===== config.mk =====
export PLATFORM = ihp-sg13g2
export DESIGN_NAME = sealed_batch_counter
export DESIGN_NICKNAME = d
export VERILOG_FILES = /design/src/rtl/bottling_pkg.sv /design/src/rtl/sensor_debounce.sv /design/src/rtl/sealed_batch_counter.sv
export SDC_FILE = /design/constraint.sdc
export NUM_CORES = 1
export LEC_CHECK = 0
export ABC_CLOCK_PERIOD_IN_PS = 1400
export BUFFER_PORTS_ARGS = -buffer_cell sg13g2_buf_2
export CAP_MARGIN = 20
export CORE_UTILIZATION = 55
export CTS_CLUSTER_SIZE = 5
export DETAILED_ROUTE_END_ITERATION = 8
export HOLD_SLACK_MARGIN = 0.02
export PLACE_DENSITY_LB_ADDON = 0.08
export SYNTH_ARGS = -nofsm -noshare
export SYNTH_HDL_FRONTEND = slang
export SYNTH_SLANG_ARGS = --single-unit

===== constraint.sdc =====
create_clock -name CLK -period 1.4 [get_ports CLK]
set_input_delay 0.14 -clock CLK [delete_from_list [all_inputs] [get_ports CLK]]
set_output_delay 0.14 -clock CLK [all_outputs]
set_load 0.01 [all_outputs]

===== src/rtl/bottling_pkg.sv =====
// Shared types and default constants for the bottling-line counters.
package bottling_pkg;

  typedef enum logic {
    COUNT = 1'b0,
    FULL  = 1'b1
  } state_t;

  localparam int DEFAULT_BATCH_SIZE      = 65;
  localparam int DEFAULT_DEBOUNCE_CYCLES = 4;

endpackage


===== src/rtl/sensor_debounce.sv =====
// Synchronises the raw capper sensor, debounces it and emits a one-cycle pulse
// on each rising edge of the filtered level.
module sensor_debounce
  import bottling_pkg::*;
#(
  parameter int DEBOUNCE_CYCLES = DEFAULT_DEBOUNCE_CYCLES
) (
  input  logic CLK,
  input  logic RST,
  input  logic raw_in,
  output logic level_out,
  output logic rise_pulse
);

  localparam int CW = (DEBOUNCE_CYCLES > 1) ? $clog2(DEBOUNCE_CYCLES) : 1;
  localparam logic [CW-1:0] RUN_LAST = CW'(DEBOUNCE_CYCLES - 1);

  if (DEBOUNCE_CYCLES < 1) begin : g_bad_debounce
    $error("sensor_debounce: DEBOUNCE_CYCLES must be at least 1");
  end

  logic          sync_a;
  logic          sync_b;
  logic [CW-1:0] run;
  logic          differs;
  logic          settle;

  assign differs = (sync_b != level_out);
  assign settle  = differs && (run == RUN_LAST);

  // NOTE: sequential state uses <= so each flop samples pre-edge values; with =
  // the two synchroniser stages would collapse into one.
  always_ff @(posedge CLK or posedge RST) begin
    if (RST) begin
      sync_a <= 1'b0;
      sync_b <= 1'b0;
    end else begin
      sync_a <= raw_in;
      sync_b <= sync_a;
    end
  end

  // Any sample matching the filtered level restarts the stability run.
  always_ff @(posedge CLK or posedge RST) begin
    if (RST) begin
      run <= '0;
    end else if (!differs || settle) begin
      run <= '0;
    end else begin
      run <= run + 1'b1;
    end
  end

  always_ff @(posedge CLK or posedge RST) begin
    if (RST) begin
      level_out  <= 1'b0;
      rise_pulse <= 1'b0;
    end else begin
      if (settle) begin
        level_out <= sync_b;
      end
      rise_pulse <= settle && sync_b;
    end
  end

endmodule


===== src/rtl/sealed_batch_counter.sv =====
// Counts filtered sealed-bottle pulses into batches of BATCH_SIZE, holds a full
// batch until the packer acks it, and tracks completed batches and lost bottles.
module sealed_batch_counter
  import bottling_pkg::*;
#(
  parameter int WIDTH           = 7,
  parameter int BATCH_SIZE      = DEFAULT_BATCH_SIZE,
  parameter int DEBOUNCE_CYCLES = DEFAULT_DEBOUNCE_CYCLES,
  parameter int BATCH_W         = 8,
  parameter int MISS_W          = 4
) (
  input  logic               CLK,
  input  logic               RST,
  input  logic               sealed_in,
  input  logic               en,
  input  logic               clear,
  input  logic               batch_ack,
  output logic [WIDTH-1:0]   count,
  output logic               batch_done,
  output logic [BATCH_W-1:0] batch_total,
  output logic [MISS_W-1:0]  missed,
  output logic               overrun
);

  localparam logic [WIDTH-1:0] LAST_SLOT = WIDTH'(BATCH_SIZE - 1);
  localparam logic [WIDTH-1:0] ONE       = WIDTH'(1);

  if (BATCH_SIZE < 1 || BATCH_SIZE > (2 ** WIDTH) - 1) begin : g_bad_batch_size
    $error("sealed_batch_counter: BATCH_SIZE must lie in 1 .. 2**WIDTH-1");
  end

  logic filtered_level;
  logic rise_pulse;
  logic bottle;

  sensor_debounce #(
    .DEBOUNCE_CYCLES(DEBOUNCE_CYCLES)
  ) u_sensor_debounce (
    .CLK       (CLK),
    .RST       (RST),
    .raw_in    (sealed_in),
    .level_out (filtered_level),
    .rise_pulse(rise_pulse)
  );

  // The pulse is issued together with the new high level; requiring both keeps
  // the counted event tied to a filtered level that really is high.
  assign bottle = rise_pulse && filtered_level && en;

  state_t state;
  state_t state_next;

  logic [WIDTH-1:0]   count_next;
  logic               batch_done_next;
  logic [BATCH_W-1:0] batch_total_next;
  logic [MISS_W-1:0]  missed_next;
  logic               overrun_next;
  logic [BATCH_W-1:0] batch_total_inc;
  logic [MISS_W-1:0]  missed_inc;
  logic               completes_batch;

  assign batch_total_inc = (&batch_total) ? batch_total : batch_total + 1'b1;
  assign missed_inc      = (&missed) ? missed : missed + 1'b1;
  assign completes_batch = bottle && (count == LAST_SLOT);

  always_ff @(posedge CLK or posedge RST) begin
    if (RST) begin
      state <= COUNT;
    end else begin
      state <= state_next;
    end
  end

  // With BATCH_SIZE=1 a bottle arriving with the ack fills the new batch at once.
  always_comb begin
    state_next = state;
    if (clear) begin
      state_next = COUNT;
    end else begin
      unique case (state)
        COUNT: if (completes_batch) state_next = FULL;
        FULL:  if (batch_ack && !(bottle && BATCH_SIZE == 1)) state_next = COUNT;
        default: state_next = COUNT;
      endcase
    end
  end

  // NOTE: every signal written here gets a default first, so no branch leaves one
  // unassigned and no latch is inferred.
  always_comb begin
    count_next       = count;
    batch_done_next  = batch_done;
    batch_total_next = batch_total;
    missed_next      = missed;
    overrun_next     = overrun;
    if (clear) begin
      count_next       = '0;
      batch_done_next  = 1'b0;
      batch_total_next = '0;
      missed_next      = '0;
      overrun_next     = 1'b0;
    end else begin
      unique case (state)
        COUNT: begin
          if (bottle) begin
            count_next = count + 1'b1;
          end
          if (completes_batch) begin
            batch_done_next  = 1'b1;
            batch_total_next = batch_total_inc;
          end
        end
        FULL: begin
          if (batch_ack) begin
            count_next      = bottle ? ONE : '0;
            batch_done_next = 1'b0;
            if (bottle && BATCH_SIZE == 1) begin
              batch_done_next  = 1'b1;
              batch_total_next = batch_total_inc;
            end
          end else if (bottle) begin
            missed_next  = missed_inc;
            overrun_next = 1'b1;
          end
        end
        default: begin
          count_next = count;
        end
      endcase
    end
  end

  always_ff @(posedge CLK or posedge RST) begin
    if (RST) begin
      count       <= '0;
      batch_done  <= 1'b0;
      batch_total <= '0;
      missed      <= '0;
      overrun     <= 1'b0;
    end else begin
      count       <= count_next;
      batch_done  <= batch_done_next;
      batch_total <= batch_total_next;
      missed      <= missed_next;
      overrun     <= overrun_next;
    end
  end

endmodule


Word-level counts from Yosys, hierarchy flattened
Index checks and enable logic that the tools add are counted.
{"block": "word_totals", "ram_bits": 0, "inputBits": 6, "reg_bits": 28, "wordCells": 70, "latchBits": 0, "memories": 0, "output_inout_bits": 21, "romBits": 0}
{"block": "op_classes", "addsub": 4, "bitwise": 1, "n_lt_le_gt_ge": 0, "shift": 0, "eq_ne": 10, "multipliers": 0, "muxes": 27, "n_reduce_logical": 17, "div": 0}
{"cell": "$mux W8", "count": 4}
{"cell": "$mux W7", "count": 3}
{"cell": "$mux W4", "count": 5}
{"cell": "$pmux W7 S2", "count": 1}
{"cell": "$mux W1", "count": 11}
{"cell": "$ne A3 B3 Y1 const B", "count": 3}
{"cell": "$add A8 B1 Y8 const B", "count": 1}
{"cell": "$ne A2 B2 Y1 const B", "count": 4}
{"cell": "$reduce_and A4 Y1", "count": 2}
{"cell": "$reduce_and A8 Y1", "count": 1}
{"cell": "$add A7 B1 Y7 const B", "count": 1}
{"cell": "$eq A7 B7 Y1 const B", "count": 1}
{"cell": "$reduce_and A3 Y1", "count": 2}
{"cell": "$reduce_bool A2 Y1", "count": 3}
{"cell": "$logic_and A1 B1 Y1", "count": 5}
{"cell": "$add A4 B1 Y4 const B", "count": 1}
{"cell": "$pmux W1 S2", "count": 2}
{"cell": "$reduce_and A2 Y1", "count": 2}
{"cell": "$add A2 B1 Y2 const B", "count": 1}
{"cell": "$eq A2 B2 Y1 const B", "count": 1}
{"cell": "$mux W2", "count": 1}
{"cell": "$logic_not A1 Y1", "count": 1}
{"cell": "$logic_or A1 B1 Y1", "count": 1}
{"cell": "$ne A1 B1 Y1", "count": 1}
{"cell": "$not A1 Y1", "count": 1}

Longest topological paths before layout
Gate-level depths: netlist of run 1.
{"block": "depth", "word_depth": 6, "depth_mapped": 5, "depth_no_buf": 4}

By module
A second synthesis of run 1 with hierarchy kept.
{"block": "unflattened", "hier_cells": 150, "hier_area_um2": 2659.9}
{"module": "sealed_batch_counter", "area_each_um2": 2273.4, "cells_each": 135, "seq_area_each_um2": 1077.8, "instances": 1}
{"module": "sensor_debounce", "area_each_um2": 386.5, "cells_each": 15, "seq_area_each_um2": 293.9, "instances": 1}

Worst setup path after synthesis of run 1
No wires, ideal clock.
{"block": "synth_path", "kind": "reg2reg", "startpoint": "register count[2]", "endpoint": "register batch_total[5]", "setup_ps": 122, "path_stages_with_launch": 6, "arrival_time_ps": 875, "synth_period_minus_slack_ps": 996, "setup_slack_ps": 404, "path_buffers": 1, "required_ps": 1278, "cell_sequence": "dfrbpq_1 nor3_2 and3_1 buf_8 and4_1 mux2_1"}
{"block": "synth_between", "elab_chain_cells": 4}
{"item": "from (decl)", "line_no": "sealed_batch_counter.sv:18", "source": "output logic [WIDTH-1:0] count,"}
{"item": "from (signal assigned)", "line_no": "sealed_batch_counter.sv:141", "source": "count <= count_next;"}
{"item": "$eq A7 B7 Y1", "line_no": "sealed_batch_counter.sv:64", "source": "assign completes_batch = bottle && (count == LAST_SLOT);"}
{"item": "$logic_and A1 B1 Y1", "line_no": "sealed_batch_counter.sv:64"}
{"item": "$reduce_bool A2 Y1 (no source line)"}
{"item": "$reduce_and A3 Y1 (no source line)"}
{"item": "to (signal assigned)", "line_no": "sealed_batch_counter.sv:143", "source": "batch_total <= batch_total_next;"}
{"item": "to (decl)", "line_no": "sealed_batch_counter.sv:20", "source": "output logic [BATCH_W-1:0] batch_total,"}
No other way between the ends.
A chain may end at the register's enable or synchronous reset.

Worst setup path in the final report of run 1
{"block": "layout_path", "startpoint": "register u_sensor_debounce.level_out", "endpoint": "register batch_total[5]"}
{"block": "layout_between", "elab_chain_cells": 5}
{"item": "from (decl)", "line_no": "sensor_debounce.sv:11", "source": "output logic level_out,"}
{"item": "from (signal assigned)", "line_no": "sensor_debounce.sv:60", "source": "level_out <= sync_b;"}
{"item": "$logic_and A1 B1 Y1 (2 in a row)", "line_no": "sealed_batch_counter.sv:48", "source": "assign bottle = rise_pulse && filtered_level && en;"}
{"item": "$logic_and A1 B1 Y1", "line_no": "sealed_batch_counter.sv:64"}
{"item": "$reduce_bool A2 Y1 (no source line)"}
{"item": "$reduce_and A3 Y1 (no source line)"}
No other way between the ends.

==> run summary, run 1 <==
For this design the total switching power over the nets is 229 uW. For this run, the leading register cell type out of synthesis is sg13g2_dfrbpq_1. The count of max-cap constraint violations came out at 0.

The worst hold path was traced through 2 stages. After synthesis, the most frequently instantiated cells are 28 x sg13g2_dfrbpq_1, 20 x sg13g2_nor2_1, 11 x sg13g2_inv_1, 11 x sg13g2_nand4_1. Yosys attributes the largest share of cell area to sg13g2_dfrbpq_1 54%, sg13g2_nor2_1 5.7%, sg13g2_nand4_1 4.7%, sg13g2_a21oi_1 2.9%, sg13g2_xnor2_1 2.9%.

The final count of negative-setup-slack endpoints is 0. The count of placed standard cells including taps was 178. The share of the synthesized netlist area taken by xor and xnor gates works out to 4.02%. The maximum clock insertion buffer count came out at 2.

The cell with the most instances after synthesis is sg13g2_dfrbpq_1. TritonCTS built the clock tree. Area of the placeable core: 4320 um^2.

The sequential cells in the finished layout cover a total of 1370 um^2. Sequential cells account for 78.9% of the total power. When the netlist entered floorplanning its net count stood at 153. Dividing total power by cell area gives a power density of 512 nW/um^2.

The layout overhead on the synthesized area was 12.6%. The number of vias per cell came out at 6.40. The tools report the antenna cell count as 0. The kind of start point of the critical path was a flip-flop. The headroom to the max-slew limit came out at 90.4%. The largest total area in the synthesized netlist belongs to sg13g2_dfrbpq_1.

The source-to-sink clock delay at the later pin of the worst-skew pair is 0.21 ns. Clock tree synthesis selected as its root buffer the cell sg13g2_buf_2. The worst register-to-register path begins at u_sensor_debounce.level_out. The worst path needs 1.11 ns of the cycle, external delays included. The mean post-synth cell area is 17.2 um^2, and the worst setup slack for register-to-register paths is 0.29 ns. After synthesis, the largest family of logic cells by area is simple AND/OR/NAND/NOR gates. After detailed routing, the total wire length is 4.27 mm.

The critical path in this run is classified as reg -> reg. The startpoint of the most critical hold path was clear. The post-synthesis simple-gate area fraction was 29.1%; the clock net sink count was 28. After clock tree synthesis, the clock-pin slew on the worst setup and hold paths is 0.08 ns. The total number of tap cells is 0, and the chip height is 103 um.

For this run, design rule violations remaining after detail routing come to 0. For the aggregate global routing overflow, the log shows 0. For the worst setup path, the data required time is 1.50 ns. Across all layers, the routed design uses 1177 vias. The number of instances in the synthesized netlist was 147; the largest net degree at the start of global routing was 9. For the unique cell type count in the Yosys netlist, the log shows 26. The clock group share of total power came out at 15.5%.

Dividing the detail-routed wire length by the instance count gives 23.2 um. The achievable frequency came out at 898 MHz. Routability-driven placement finished with a final weighted congestion of 0.471. At the pin with the least slew margin, the transition time is 0.241 ns. The first global-routing pass estimated 7.29 mm of wire.

The starting DRC count in detailed routing was 118; the number of port buffers was 26. After detailed routing, the Metal3 layer carries 1.82 mm of wire. The tools report the number of max-fanout violations in the final report as 0. In the final layout, the multi-input gates occupy 1050 um^2.

Per report_power, the combinational group accounts for 5.5% of the total. The wire-length estimate of the detail-placed layout is 3.29 mm. The run gives 5 as the number of buffers created by CTS. The synthesized netlist devotes 6.24% of its cell area to compound gates.

The worst hold path terminates at count[1]. For the global routing usage summed across all routing layers, the log shows 6.22%. The worst setup path is captured at a flip-flop. The maximum net fanout on the critical path was 8.

The worst hold path belongs to the class in -> reg. The cell area that synthesis handed to floorplanning was 2530 um^2. For this configuration, the core starts out at a cell density of 58.6%. After the flow finishes, the layout carries non-filler instances totaling 184. The number of antenna violations at the first check in global routing was 0. The number of search-and-repair iterations in the first detailed-routing pass is 4, and the fill cell total of the finished layout is 220. The number of warnings issued by yosys was 1; the peak supply drop was 4390 uV. After layout, the worst setup slack is 0.286 ns. After synthesis, the largest area contributor takes up 54.2% of total cell area. The count of pins on the block boundary was 27. The flow ran to the end, and the final reports show no timing, DRC or antenna violations. The tools report the hold violation count in the final report as 0. Before CTS, the worst setup slack after placement is 0.308 ns.

After synthesis the netlist holds a flip-flop and latch count of 28. Setup repair after global routing left no endpoint under its margin. Once detail routing completed, the nets flagged for antenna violations numbered 0. The max-slew violation count is 0, and the number of H-tree levels is 2. Of the cells placed in the final design, the portion with a size suffix greater than 1 is 19.6%. The internal portion of the total power is 1.23 mW. The capture instance of the worst register-to-register path was batch_total[5]. The period utilization works out to 79.5%.

Row generation in the floorplan step produced 17 rows. The floorplan step set the die width to 103 um. The depth of the most critical reg-to-reg path is 4. For the final routed database, the setup TNS stands at 0 ns. The area of the die came out at 10600 um^2.

Routed signal wires occupy layers up through Metal4. After synthesis, flip-flops and latches occupy 54.2% of the total area. Once the clock tree was built, the setup fixing pass inserted 0 buffers. On the final layout, the worst clock skew is 0.00438 ns. The multiplexer share of the synthesized area is 2.15%, and the number of global-route vias before repair is 1199. The total leakage power came out at 103 nW. In the final routing, the length of wire on Metal2 measures 2.28 mm. The final layout net count was 192; the detailed-routed wire length on Metal4 was 172 um. Arrival time at the worst endpoint: 1.22 ns. The switching fraction of total power was 15.7%.
[logic make-up after synthesis]
logic type             Yosys count
XOR/XNOR                         7
multiplexers                     3
flip-flops                      28
buffers and inverters           15
AO/OA/AOI/OAI                   15
AND/OR/NAND/NOR                 79
[critical path, cell delays in order (launching register included)]
cell             delay [ns]
sg13g2_dfrbpq_1        0.28
sg13g2_nand2_2         0.12
sg13g2_nor3_2          0.22
sg13g2_and4_1          0.22
sg13g2_mux2_1          0.16
[repair_timing]
action	4_1_cts	5_1_grt
hold endpoints to repair	1	0
hold buffers	1	0
gates resized for setup	0	0
[registers in the layout, indices dropped and copies added (netlist names)]
signal,count
count,7
state,1
missed,4
u_sensor_debounce.sync_a,1
batch_total,8
overrun,1
u_sensor_debounce.rise_pulse,1
batch_done,1
u_sensor_debounce.level_out,1
u_sensor_debounce.run,2
u_sensor_debounce.sync_b,1
[routing by layer]
metal	track usage, %	vias to the layer above
Metal2	16.5	522
Metal1	-	615
Metal3	9.28	40
Metal4	0.0928	0
Metal5	0	-
[cells in the final DEF, fill, tap and decap left out, types with 5 or more instances in the layout]
| cell type | instances |
|---|---|
| sg13g2_a21oi_1 | 8 |
| sg13g2_buf_1 | 7 |
| sg13g2_buf_2 | 33 |
| sg13g2_dfrbpq_1 | 28 |
| sg13g2_inv_1 | 11 |
| sg13g2_nand2_1 | 8 |
| sg13g2_nand3_1 | 7 |
| sg13g2_nand4_1 | 11 |
| sg13g2_nor2_1 | 20 |
| sg13g2_nor2b_1 | 7 |
| sg13g2_nor3_1 | 6 |
| sg13g2_nor4_1 | 5 |
| sg13g2_xnor2_1 | 5 |
[worst max-delay path by stage]
stage          slack (ns)                        start             end
2_1_floorplan        0.40                     count[2]  batch_total[5]
3_3_place_gp         0.37  u_sensor_debounce.level_out  batch_total[5]
3_5_place_dp         0.31  u_sensor_debounce.level_out  batch_total[5]
4_1_cts              0.29  u_sensor_debounce.level_out  batch_total[5]
5_1_grt              0.18  u_sensor_debounce.level_out  batch_total[5]
6_report             0.29  u_sensor_debounce.level_out  batch_total[5]
[layout make-up]
type	count	area share, %
Clock buffer	5	1.59
Inverter	11	2.10
Multi-Input combinational cell	104	36.9
Sequential cell	28	48.2
Timing Repair Buffer	36	11.3
[power groups by stage]
stage	clock network, mW	registers, mW	logic, mW
detailed placement	0	1.17	0.0792
CTS	0.238	1.15	0.0816
finish	0.226	1.15	0.0808
global route	0.267	1.15	0.0939
global placement	0	1.17	0.0756
floorplan	0	1.17	0.0542
[per-stage QoR]
stage                     power, mW  util [%]  area [um^2]  hold slack (ns)
after detailed placement       1.25      64.5         2790            0.192
after floorplan                1.22         -         2530            0.172
after global routing           1.51      66.0         2850           0.0893
final                          1.46      66.0         2850            0.107
after CTS                      1.47      66.0         2850           0.0961
after global placement         1.25      64.5         2790            0.189
No activity file was read; power rests on OpenSTA's default activity.
==> inputs of run 2 (changes only) <==
--- a/config.mk
+++ b/config.mk
@@ -5,10 +5,11 @@
 export SDC_FILE = /design/constraint.sdc
 export NUM_CORES = 1
 export LEC_CHECK = 0
-export ABC_CLOCK_PERIOD_IN_PS = 1400
+export ABC_AREA = 1
+export ABC_CLOCK_PERIOD_IN_PS = 1000
 export BUFFER_PORTS_ARGS = -buffer_cell sg13g2_buf_2
 export CAP_MARGIN = 20
-export CORE_UTILIZATION = 55
+export CORE_UTILIZATION = 49
 export CTS_CLUSTER_SIZE = 5
 export DETAILED_ROUTE_END_ITERATION = 8
 export HOLD_SLACK_MARGIN = 0.02
==> constraint.sdc (replaced) <==
create_clock -name CLK -period 1 [get_ports CLK]
set_input_delay 0.1 -clock CLK [delete_from_list [all_inputs] [get_ports CLK]]
set_output_delay 0.1 -clock CLK [all_outputs]
set_load 0.01 [all_outputs]
==> run summary, run 2 <==
Counting the buffers created by CTS gives 5. The first-pass GRT wire length was 7.44 mm; the post-synthesis simple-gate area fraction was 29.8%. The largest net degree at the start of global routing came out at 9.

Of the total power, registers draw 72.4%. The completed layout was analyzed and its total power is 2.25 mW. By area the synthesized netlist is led by sg13g2_dfrbpq_1 56%, sg13g2_nand2_1 7.7%, sg13g2_nor2_1 5.9%, sg13g2_inv_1 5.3%, sg13g2_nand3_1 5.2%. Of the total power, the clock network draws 20.3%.

In this run the vertical extent of the chip is 106 um. The share of Yosys cell area claimed by the top area cell type was 55.9%. The critical path is of the reg -> reg type.

The clock passes through at most 2 buffers. For the number of max-fanout violations in the final report, the log shows 0. The clock tree synthesis step divided the H-tree into 2 levels.

The signal on the critical path passes through nand2_1 -> inv_2 -> nand3_1 -> nor2_2 -> inv_1 -> a21oi_1 -> nand3_1 -> o21ai_1. For the fill cell total of the finished layout, the log shows 253. The antenna cell count came out at 0. The synthesized design spends more area on one cell type than any other, namely sg13g2_dfrbpq_1. The via total after detailed routing is 1270. The tools report the capture instance of the worst register-to-register path as count[5]. The ratio of cells with drive above 1 in the final layout works out to 27.8%. Measured against the total synthesized area, the mux share comes to 0%. For the clock net sink count, the log shows 28. The die is 106 um wide. The path class of the tightest hold or removal check is in -> reg. The first TritonRoute pass finished after 4 iterations. The worst pin sits at a relative slew slack of 89.4%. The share of total power dissipated in combinational logic is 7.2%.

Of the total synthesized cell area, the portion taken by XOR and XNOR cells is 1.18%. Clock-pin slew was measured on the worst setup and hold paths at 0.05 ns. After global routing the overflow that remains totals 0. In the routed design, unresolved DRC markers number 0. The achievable frequency is 956 MHz, and the unique cell type count in the Yosys netlist is 23.

Summing all multi-input logic gate instances after layout gives 1010 um^2. The synthesized netlist devotes 6.87% of its cell area to compound gates. The final count of negative-setup-slack endpoints came out at 8. The clock arrives with 0.00712 ns of skew. For the required arrival time at the worst endpoint, the log shows 1.07 ns. For the pin with the worst max-slew slack, the measured transition is 0.266 ns. For the worst-skew pair, the clock arrives at the later sink with an insertion delay of 0.20 ns.

Row generation in the floorplan step produced 18 rows. The flip-flop and latch count after synthesis is 28, and the average wire per cell in the routed design is 20.4 um. After detailed routing, the number of vias per cell comes to 5.43. The design received a total of 0 well taps at floorplan.

The tools report the cell at the root of the clock tree as sg13g2_buf_4. The max-slew violation count was 0. The detailed-placement wirelength estimate was 3.59 mm. The largest register by flop count is batch_total. The kind of start point of the critical path is a flip-flop. In the finished design, the share of the clock period the worst path needs comes to 105%. The hold violation count in the final report was 0. The final reports fail on setup timing. At the end of routability-driven placement, the weighted congestion stood at 0.470. In this run the static leakage power is 112 nW. The internal power of the cells totals 1.89 mW. STA classifies the critical path endpoint as a flip-flop. In this run the worst path has a maximum fanout of 4.

The worst hold endpoint was state. For the area of the placeable core, the log shows 4770 um^2. In the synthesized netlist, the cells that appear most often are 28 x sg13g2_dfrbpq_1, 26 x sg13g2_nand2_1, 24 x sg13g2_inv_1.

The number of flip-flops in the largest register was 8. The origin of the critical flop-to-flop path was count[1]. The switching fraction of total power came out at 16.1%. In the final layout, the registers with the most flip-flops are batch_total: 8 flops, count: 7 flops, missed: 4 flops. The run gives 1380 um^2 as the area taken by flip-flops and latches. The largest single stage delay on the critical path is 0.21 ns.

Once the floorplan was initialized, standard cells occupied 51.5% of the core. In this run the count of I/O pins placed on the die edge is 27. After synthesis, flip-flops and latches occupy 55.9% of the total area.

The most common flop cell mapped by yosys is sg13g2_dfrbpq_1. The layout overhead on the synthesized area works out to 29.6%. The cell with the most instances after synthesis was sg13g2_dfrbpq_1.

The tools report the startpoint of the most critical hold path as batch_ack. Data arrives at the worst endpoint at 1.11 ns. Across the VDD grid, the largest voltage drop is 9820 uV. The most prevalent standard cell on the critical path was sg13g2_nand3_1. Across every metal layer, demand over resource in global routing totals 6.12%.

The count of max-cap constraint violations is 0, and the sum of routed wire length over all layers is 4.76 mm. The run finished, with violations left. The tools report the remaining antenna violation count after routing as 0.

After synthesis, the mean cell area works out to 15.2 um^2. The run gives 1 as the number of warnings issued by yosys. Area of the die: 11200 um^2. After synthesis the cells add up to 2450 um^2.

Setup repair after global routing could not meet its margin everywhere. Critical path launch point: count[1]. In this run, the number of DRC markers left after iteration 0 of detailed routing was 55. The analysis attributes to net switching a power of 362 uW. The cell depth of the worst min-delay path is 4. The number of antenna violations at the first check in global routing is 0, and the worst setup slack for register-to-register paths is -0.05 ns. The tools report the minimum setup slack in the final design as -0.0459 ns.

For this run, the share of the core covered by cells in the final layout is 66.7%. The most common library cell in the layout ignoring fill and taps is sg13g2_buf_1. For the worst flop-to-flop path, the logic depth is 8. For this design, the slowest cell found on the critical path is sg13g2_dfrbpq_2. Counting I/O delays and the setup requirement, the final critical path takes 1.05 ns.

During placement, the flow inserted port buffers numbering 26. Synthesis produced a netlist whose cell count is 162. Final layout net count: 239. TritonCTS built the clock tree. For this design the ratio of total power to cell area is 707 nW/um^2. The library cells used most frequently in the layout, excluding fill and tap cells, are 37 x sg13g2_buf_1, 30 x sg13g2_buf_2, 22 x sg13g2_inv_1, 22 x sg13g2_dfrbpq_1, 21 x sg13g2_nand2_1.

The net count after synthesis was 168; the number of global-route vias before repair was 1301. After synthesis, the largest family of logic cells by area is simple AND/OR/NAND/NOR gates.
run 2: kinds of logic (layout without fill, tap and decap cells):
family,after synthesis,in the layout
AND/OR/NAND/NOR,87,87
buffers and inverters,27,99
AO/OA/AOI/OAI,18,18
flip-flops,28,28
XOR/XNOR,2,2
run 2: per-stage QoR:
stage | TNS [ns] | std cells | hold WS [ns] | cell area, um^2 | worst slack, ns
final | -0.188 | 234 | 0.129 | 3180 | -0.0459
after floorplan | -0.0481 | 162 | 0.132 | 2460 | -0.00803
after global placement | -0.0116 | 219 | 0.189 | 2930 | -0.00480
after global routing | -1.93 | 234 | 0.129 | 3180 | -0.146
after detailed placement | -0.148 | 219 | 0.186 | 2930 | -0.0355
after CTS | -0.163 | 232 | 0.136 | 3080 | -0.0237
run 2: layout make-up:
cell class / count / share of cell area, %
Multi-Input combinational cell: 107 / 31.8
Sequential cell: 28 / 43.5
Timing Repair Buffer: 66 / 17.3
Clock buffer: 8 / 2.97
Inverter: 25 / 4.45
run 2: how the worst max path moves through the flow:
stage                     endpoint  slack, ns  cells past startpoint
floorplan           batch_total[1]     -0.008                      7
global placement    batch_total[5]     -0.005                      7
detailed placement       missed[1]      -0.04                      7
CTS                      missed[2]      -0.02                      7
global route        batch_total[2]      -0.15                      8
finish                    count[5]      -0.05                      8
run 2: metal layers:
layer	routed length, um	part of all wire [%]	vias to the layer above	track usage [%]
Metal5	0	0	-	0
Metal1	-	-	692	-
Metal2	2680	56	547	16.2
Metal4	133	2.8	0	0
Metal3	1950	41	31	9.14
run 2: what timing repair did:
| action | in CTS | in global routing |
|---|---|---|
| pin swaps | 4 | 8 |
| endpoints found under the setup margin | 15 | 20 |
| gates resized for setup | 4 | 20 |
| hold buffers | 1 | 0 |
| gates cloned | 0 | 0 |
| hold endpoints to repair | 1 | 0 |
| setup buffers | 4 | 2 |
run 2: power by group through the flow:
stage               registers (mW)  logic [mW]  clock network, mW
floorplan                     1.65      0.0841                  0
global placement              1.64       0.145                  0
detailed placement            1.65       0.149                  0
CTS                           1.62       0.155              0.469
global route                  1.63       0.179              0.516
finish                        1.63       0.163              0.457
run 2: critical path, delay by kind of cell (launching register included):
kind                   cells  cell delay [ns]
flip-flops                 1             0.21
AND/OR/NAND/NOR            4             0.45
buffers and inverters      2             0.12
AO/OA/AOI/OAI              2             0.14
==> inputs of run 3 (changes only) <==
--- a/config.mk
+++ b/config.mk
@@ -6,13 +6,13 @@
 export NUM_CORES = 1
 export LEC_CHECK = 0
 export ABC_AREA = 1
-export ABC_CLOCK_PERIOD_IN_PS = 1000
+export ABC_CLOCK_PERIOD_IN_PS = 900
 export BUFFER_PORTS_ARGS = -buffer_cell sg13g2_buf_2
-export CAP_MARGIN = 20
 export CORE_UTILIZATION = 49
 export CTS_CLUSTER_SIZE = 5
 export DETAILED_ROUTE_END_ITERATION = 8
 export HOLD_SLACK_MARGIN = 0.02
+export MAX_ROUTING_LAYER = Metal4
 export PLACE_DENSITY_LB_ADDON = 0.08
 export SYNTH_ARGS = -nofsm -noshare
 export SYNTH_HDL_FRONTEND = slang
==> constraint.sdc (replaced) <==
create_clock -name CLK -period 0.9 [get_ports CLK]
set_input_delay 0.09 -clock CLK [delete_from_list [all_inputs] [get_ports CLK]]
set_output_delay 0.09 -clock CLK [all_outputs]
set_load 0.01 [all_outputs]
==> run summary, run 3 (same netlist as run 2, synthesis figures left out) <==
From synthesis to final layout, the design area changed by 37.8%. In this run the worst hold path is classified as in -> reg. The switching fraction of total power was 16.9%.

The library cells used most frequently in the layout, excluding fill and tap cells, are 55 x sg13g2_buf_1, 35 x sg13g2_buf_2, 23 x sg13g2_dfrbpq_1. The maximum net fanout on the critical path works out to 6. For the pin with the worst max-slew slack, the measured transition is 0.238 ns.

Across the VDD grid, the largest voltage drop is 6740 uV. Path type of the worst setup path: reg -> reg. For the worst flop-to-flop path, the logic depth is 7.

Final hold analysis gives a worst-case slack of 0.184 ns. After legalization and detailed placement, the total HPWL measured 3.78 mm. The tools report the headroom to the max-slew limit as 90.5%. Setup violations remaining at the end of the flow were counted as 18. The tools report the count of max-cap constraint violations as 0. The first detailed-routing pass ran for 4 iterations. The number of antenna violations at the first check in global routing was 0. In this run the power density over the cells is 752 nW/um^2. In this run the register-to-register setup slack is -0.16 ns.

The cell depth of the worst min-delay path is 3. The minimum setup slack in the final design came out at -0.156 ns. The cell sitting at the root of the clock tree is a sg13g2_buf_4. The count of pins on the block boundary came out at 27.

The startpoint identified for the worst register-to-register timing path is batch_total[0]. The period utilization works out to 117%. 0 antenna diodes ended up in the layout. First-pass GRT wire length: 8.00 mm. The kind of end point of the critical path was a flip-flop. In this run the number of H-tree levels came out at 2. For the starting DRC count in detailed routing, the log shows 39. Measured along the x axis, the die boundary spans 106 um. The final layout contains 262 nets.

The run gives 1.14 ns as the arrival time at the worst endpoint. Per report_power, the clock group accounts for 20.5% of the total. Combinational cells account for 8.3% of the total power. For this design, the sink count on the clock tree is 28.

The ratio of cells with drive above 1 in the final layout works out to 28.8%. In this run the power spent charging and discharging nets is 429 uW. The via total after detailed routing came out at 1370. The tools report the capture point of the worst path as batch_total[2]. For the remaining antenna violation count after routing, the log shows 0. Setup repair after global routing could not meet its margin everywhere.

The number of max-fanout violations in the final report was 0; the chip height was 106 um. The checks that failed: setup timing. Global routing consumed, over all layers together, 9.23% of the routing resources. After detailed routing, the total wire length is 5.08 mm. The logs give 947 MHz for the achievable frequency and 0 for the max-slew violation count.

The average wire per cell in the routed design works out to 19.8 um. The library cell used most frequently in the layout, excluding fill and tap cells, is sg13g2_buf_1. The logs give 0.0110 ns for the clock tree skew after final layout and 0.602 for the routability congestion estimate.

The register with the most flip-flops in the layout has 8 of them. The number of vias per cell works out to 5.33. The internal power of the cells totals 2.12 mW. TritonCTS built the clock tree. The clock-pin slew on the worst setup and hold paths was 0.05 ns. In this run the core area contains 18 standard-cell rows. The hold violation count in the final report was 0.

The largest registers in the layout are batch_total: 8 flops, count: 7 flops, missed: 4 flops. Critical path launch point: batch_total[0]. For the number of buffers created by CTS, the log shows 5.

The count of buffers added on input and output ports is 26. After layout, the design draws a total of 2.54 mW. The flow inserted 0 tap cells. The tools report the area of the die as 11200 um^2. The analysis attributes to cell leakage a power of 104 nW.

In this run, flip-flops and latches consume 71.2% of the power. The endpoint identified for the worst register-to-register timing path is batch_total[2]. The logs give 0 for the post-detailed-route DRC marker count and 0.20 ns for the source-to-sink clock delay at the later pin of the worst-skew pair.

The kind of start point of the critical path was a flip-flop. The worst path in the final design needs a cycle of 1.06 ns, including I/O delays and setup. The total area inside the core boundary comes to 4770 um^2. For the number of global-route vias before repair, the log shows 1350. The aggregate global routing overflow is 0, and the fill cell total of the finished layout is 243. Prior to clock tree synthesis, the placed netlist has a worst setup slack of -0.125 ns.

Entering global routing, the biggest net connects 9 pins. The longest clock path from root to sink contains 2 buffers. The flow ran to the end, but the final reports show violations.

The register with the most flip-flops in the final layout is batch_total. Starting density of the core: 51.5%. At the worst endpoint, the required time is 0.98 ns.
## run 3: changes by cell type in the layout (fill, tap and decap cells not counted), moves of 2 or more
cell | previous run | this run
sg13g2_buf_1 | 37 | 55
sg13g2_buf_2 | 30 | 35
sg13g2_inv_1 | 22 | 20
sg13g2_inv_2 | 3 | 5
## run 3: cell type report
type	instances	area (um^2)	area share, %
inverters	25	145	4.29
flip-flops and latches	28	1380	40.8
multi-input cells	107	1030	30.4
repair buffers	89	735	21.7
clock buffers	8	94.3	2.79
## run 3: what timing repair did
action	4_1_cts	5_1_grt
hold buffers	1	0
setup endpoints to repair	18	21
setup buffers	10	3
pin swaps	13	14
hold endpoints to repair	1	0
gates resized for setup	23	9
## run 3: per-stage QoR
step / util, % / area, um^2 / TNS [ns] / std cells
after global routing: 70.9 / 3380 / -3.55 / 257
after floorplan: - / 2470 / -0.701 / 162
after CTS: 70.1 / 3340 / -1.30 / 256
after global placement: 64.3 / 3060 / -0.980 / 237
after detailed placement: 64.3 / 3060 / -1.46 / 237
final: 70.9 / 3380 / -1.57 / 257
## run 3: power groups by stage
stage               logic, mW  registers (mW)  clock network (mW)
finish                  0.211            1.81               0.522
global route            0.233            1.82               0.569
CTS                     0.203            1.81               0.531
detailed placement      0.180            1.83                   0
global placement        0.176            1.82                   0
floorplan              0.0945            1.83                   0
## run 3: worst min-delay path by stage
stage          slack [ns]                       end  startpoint
4_1_cts              0.17                 missed[3]       clear
3_5_place_dp         0.18  u_sensor_debounce.sync_a   sealed_in
6_report             0.18                 missed[3]       clear
5_1_grt              0.21                 missed[3]       clear
2_1_floorplan        0.12  u_sensor_debounce.sync_a   sealed_in
3_3_place_gp         0.18  u_sensor_debounce.sync_a   sealed_in
## run 3: metal layers
metal | wire length, um | GRT usage [%]
Metal2 | 2910 | 17.9
Metal3 | 2030 | 9.57
Metal4 | 142 | 0.0880
Metal5 | 0 | -
## run 3: worst max-delay path, stage by stage (launching register included)
cell             delay (ns)
sg13g2_dfrbpq_2        0.19
sg13g2_nand3_1         0.16
sg13g2_nor3_2          0.12
sg13g2_nand4_1         0.16
sg13g2_nand2_2         0.10
sg13g2_nand2_2         0.11
sg13g2_nand2_1         0.06
sg13g2_nand2_1         0.05
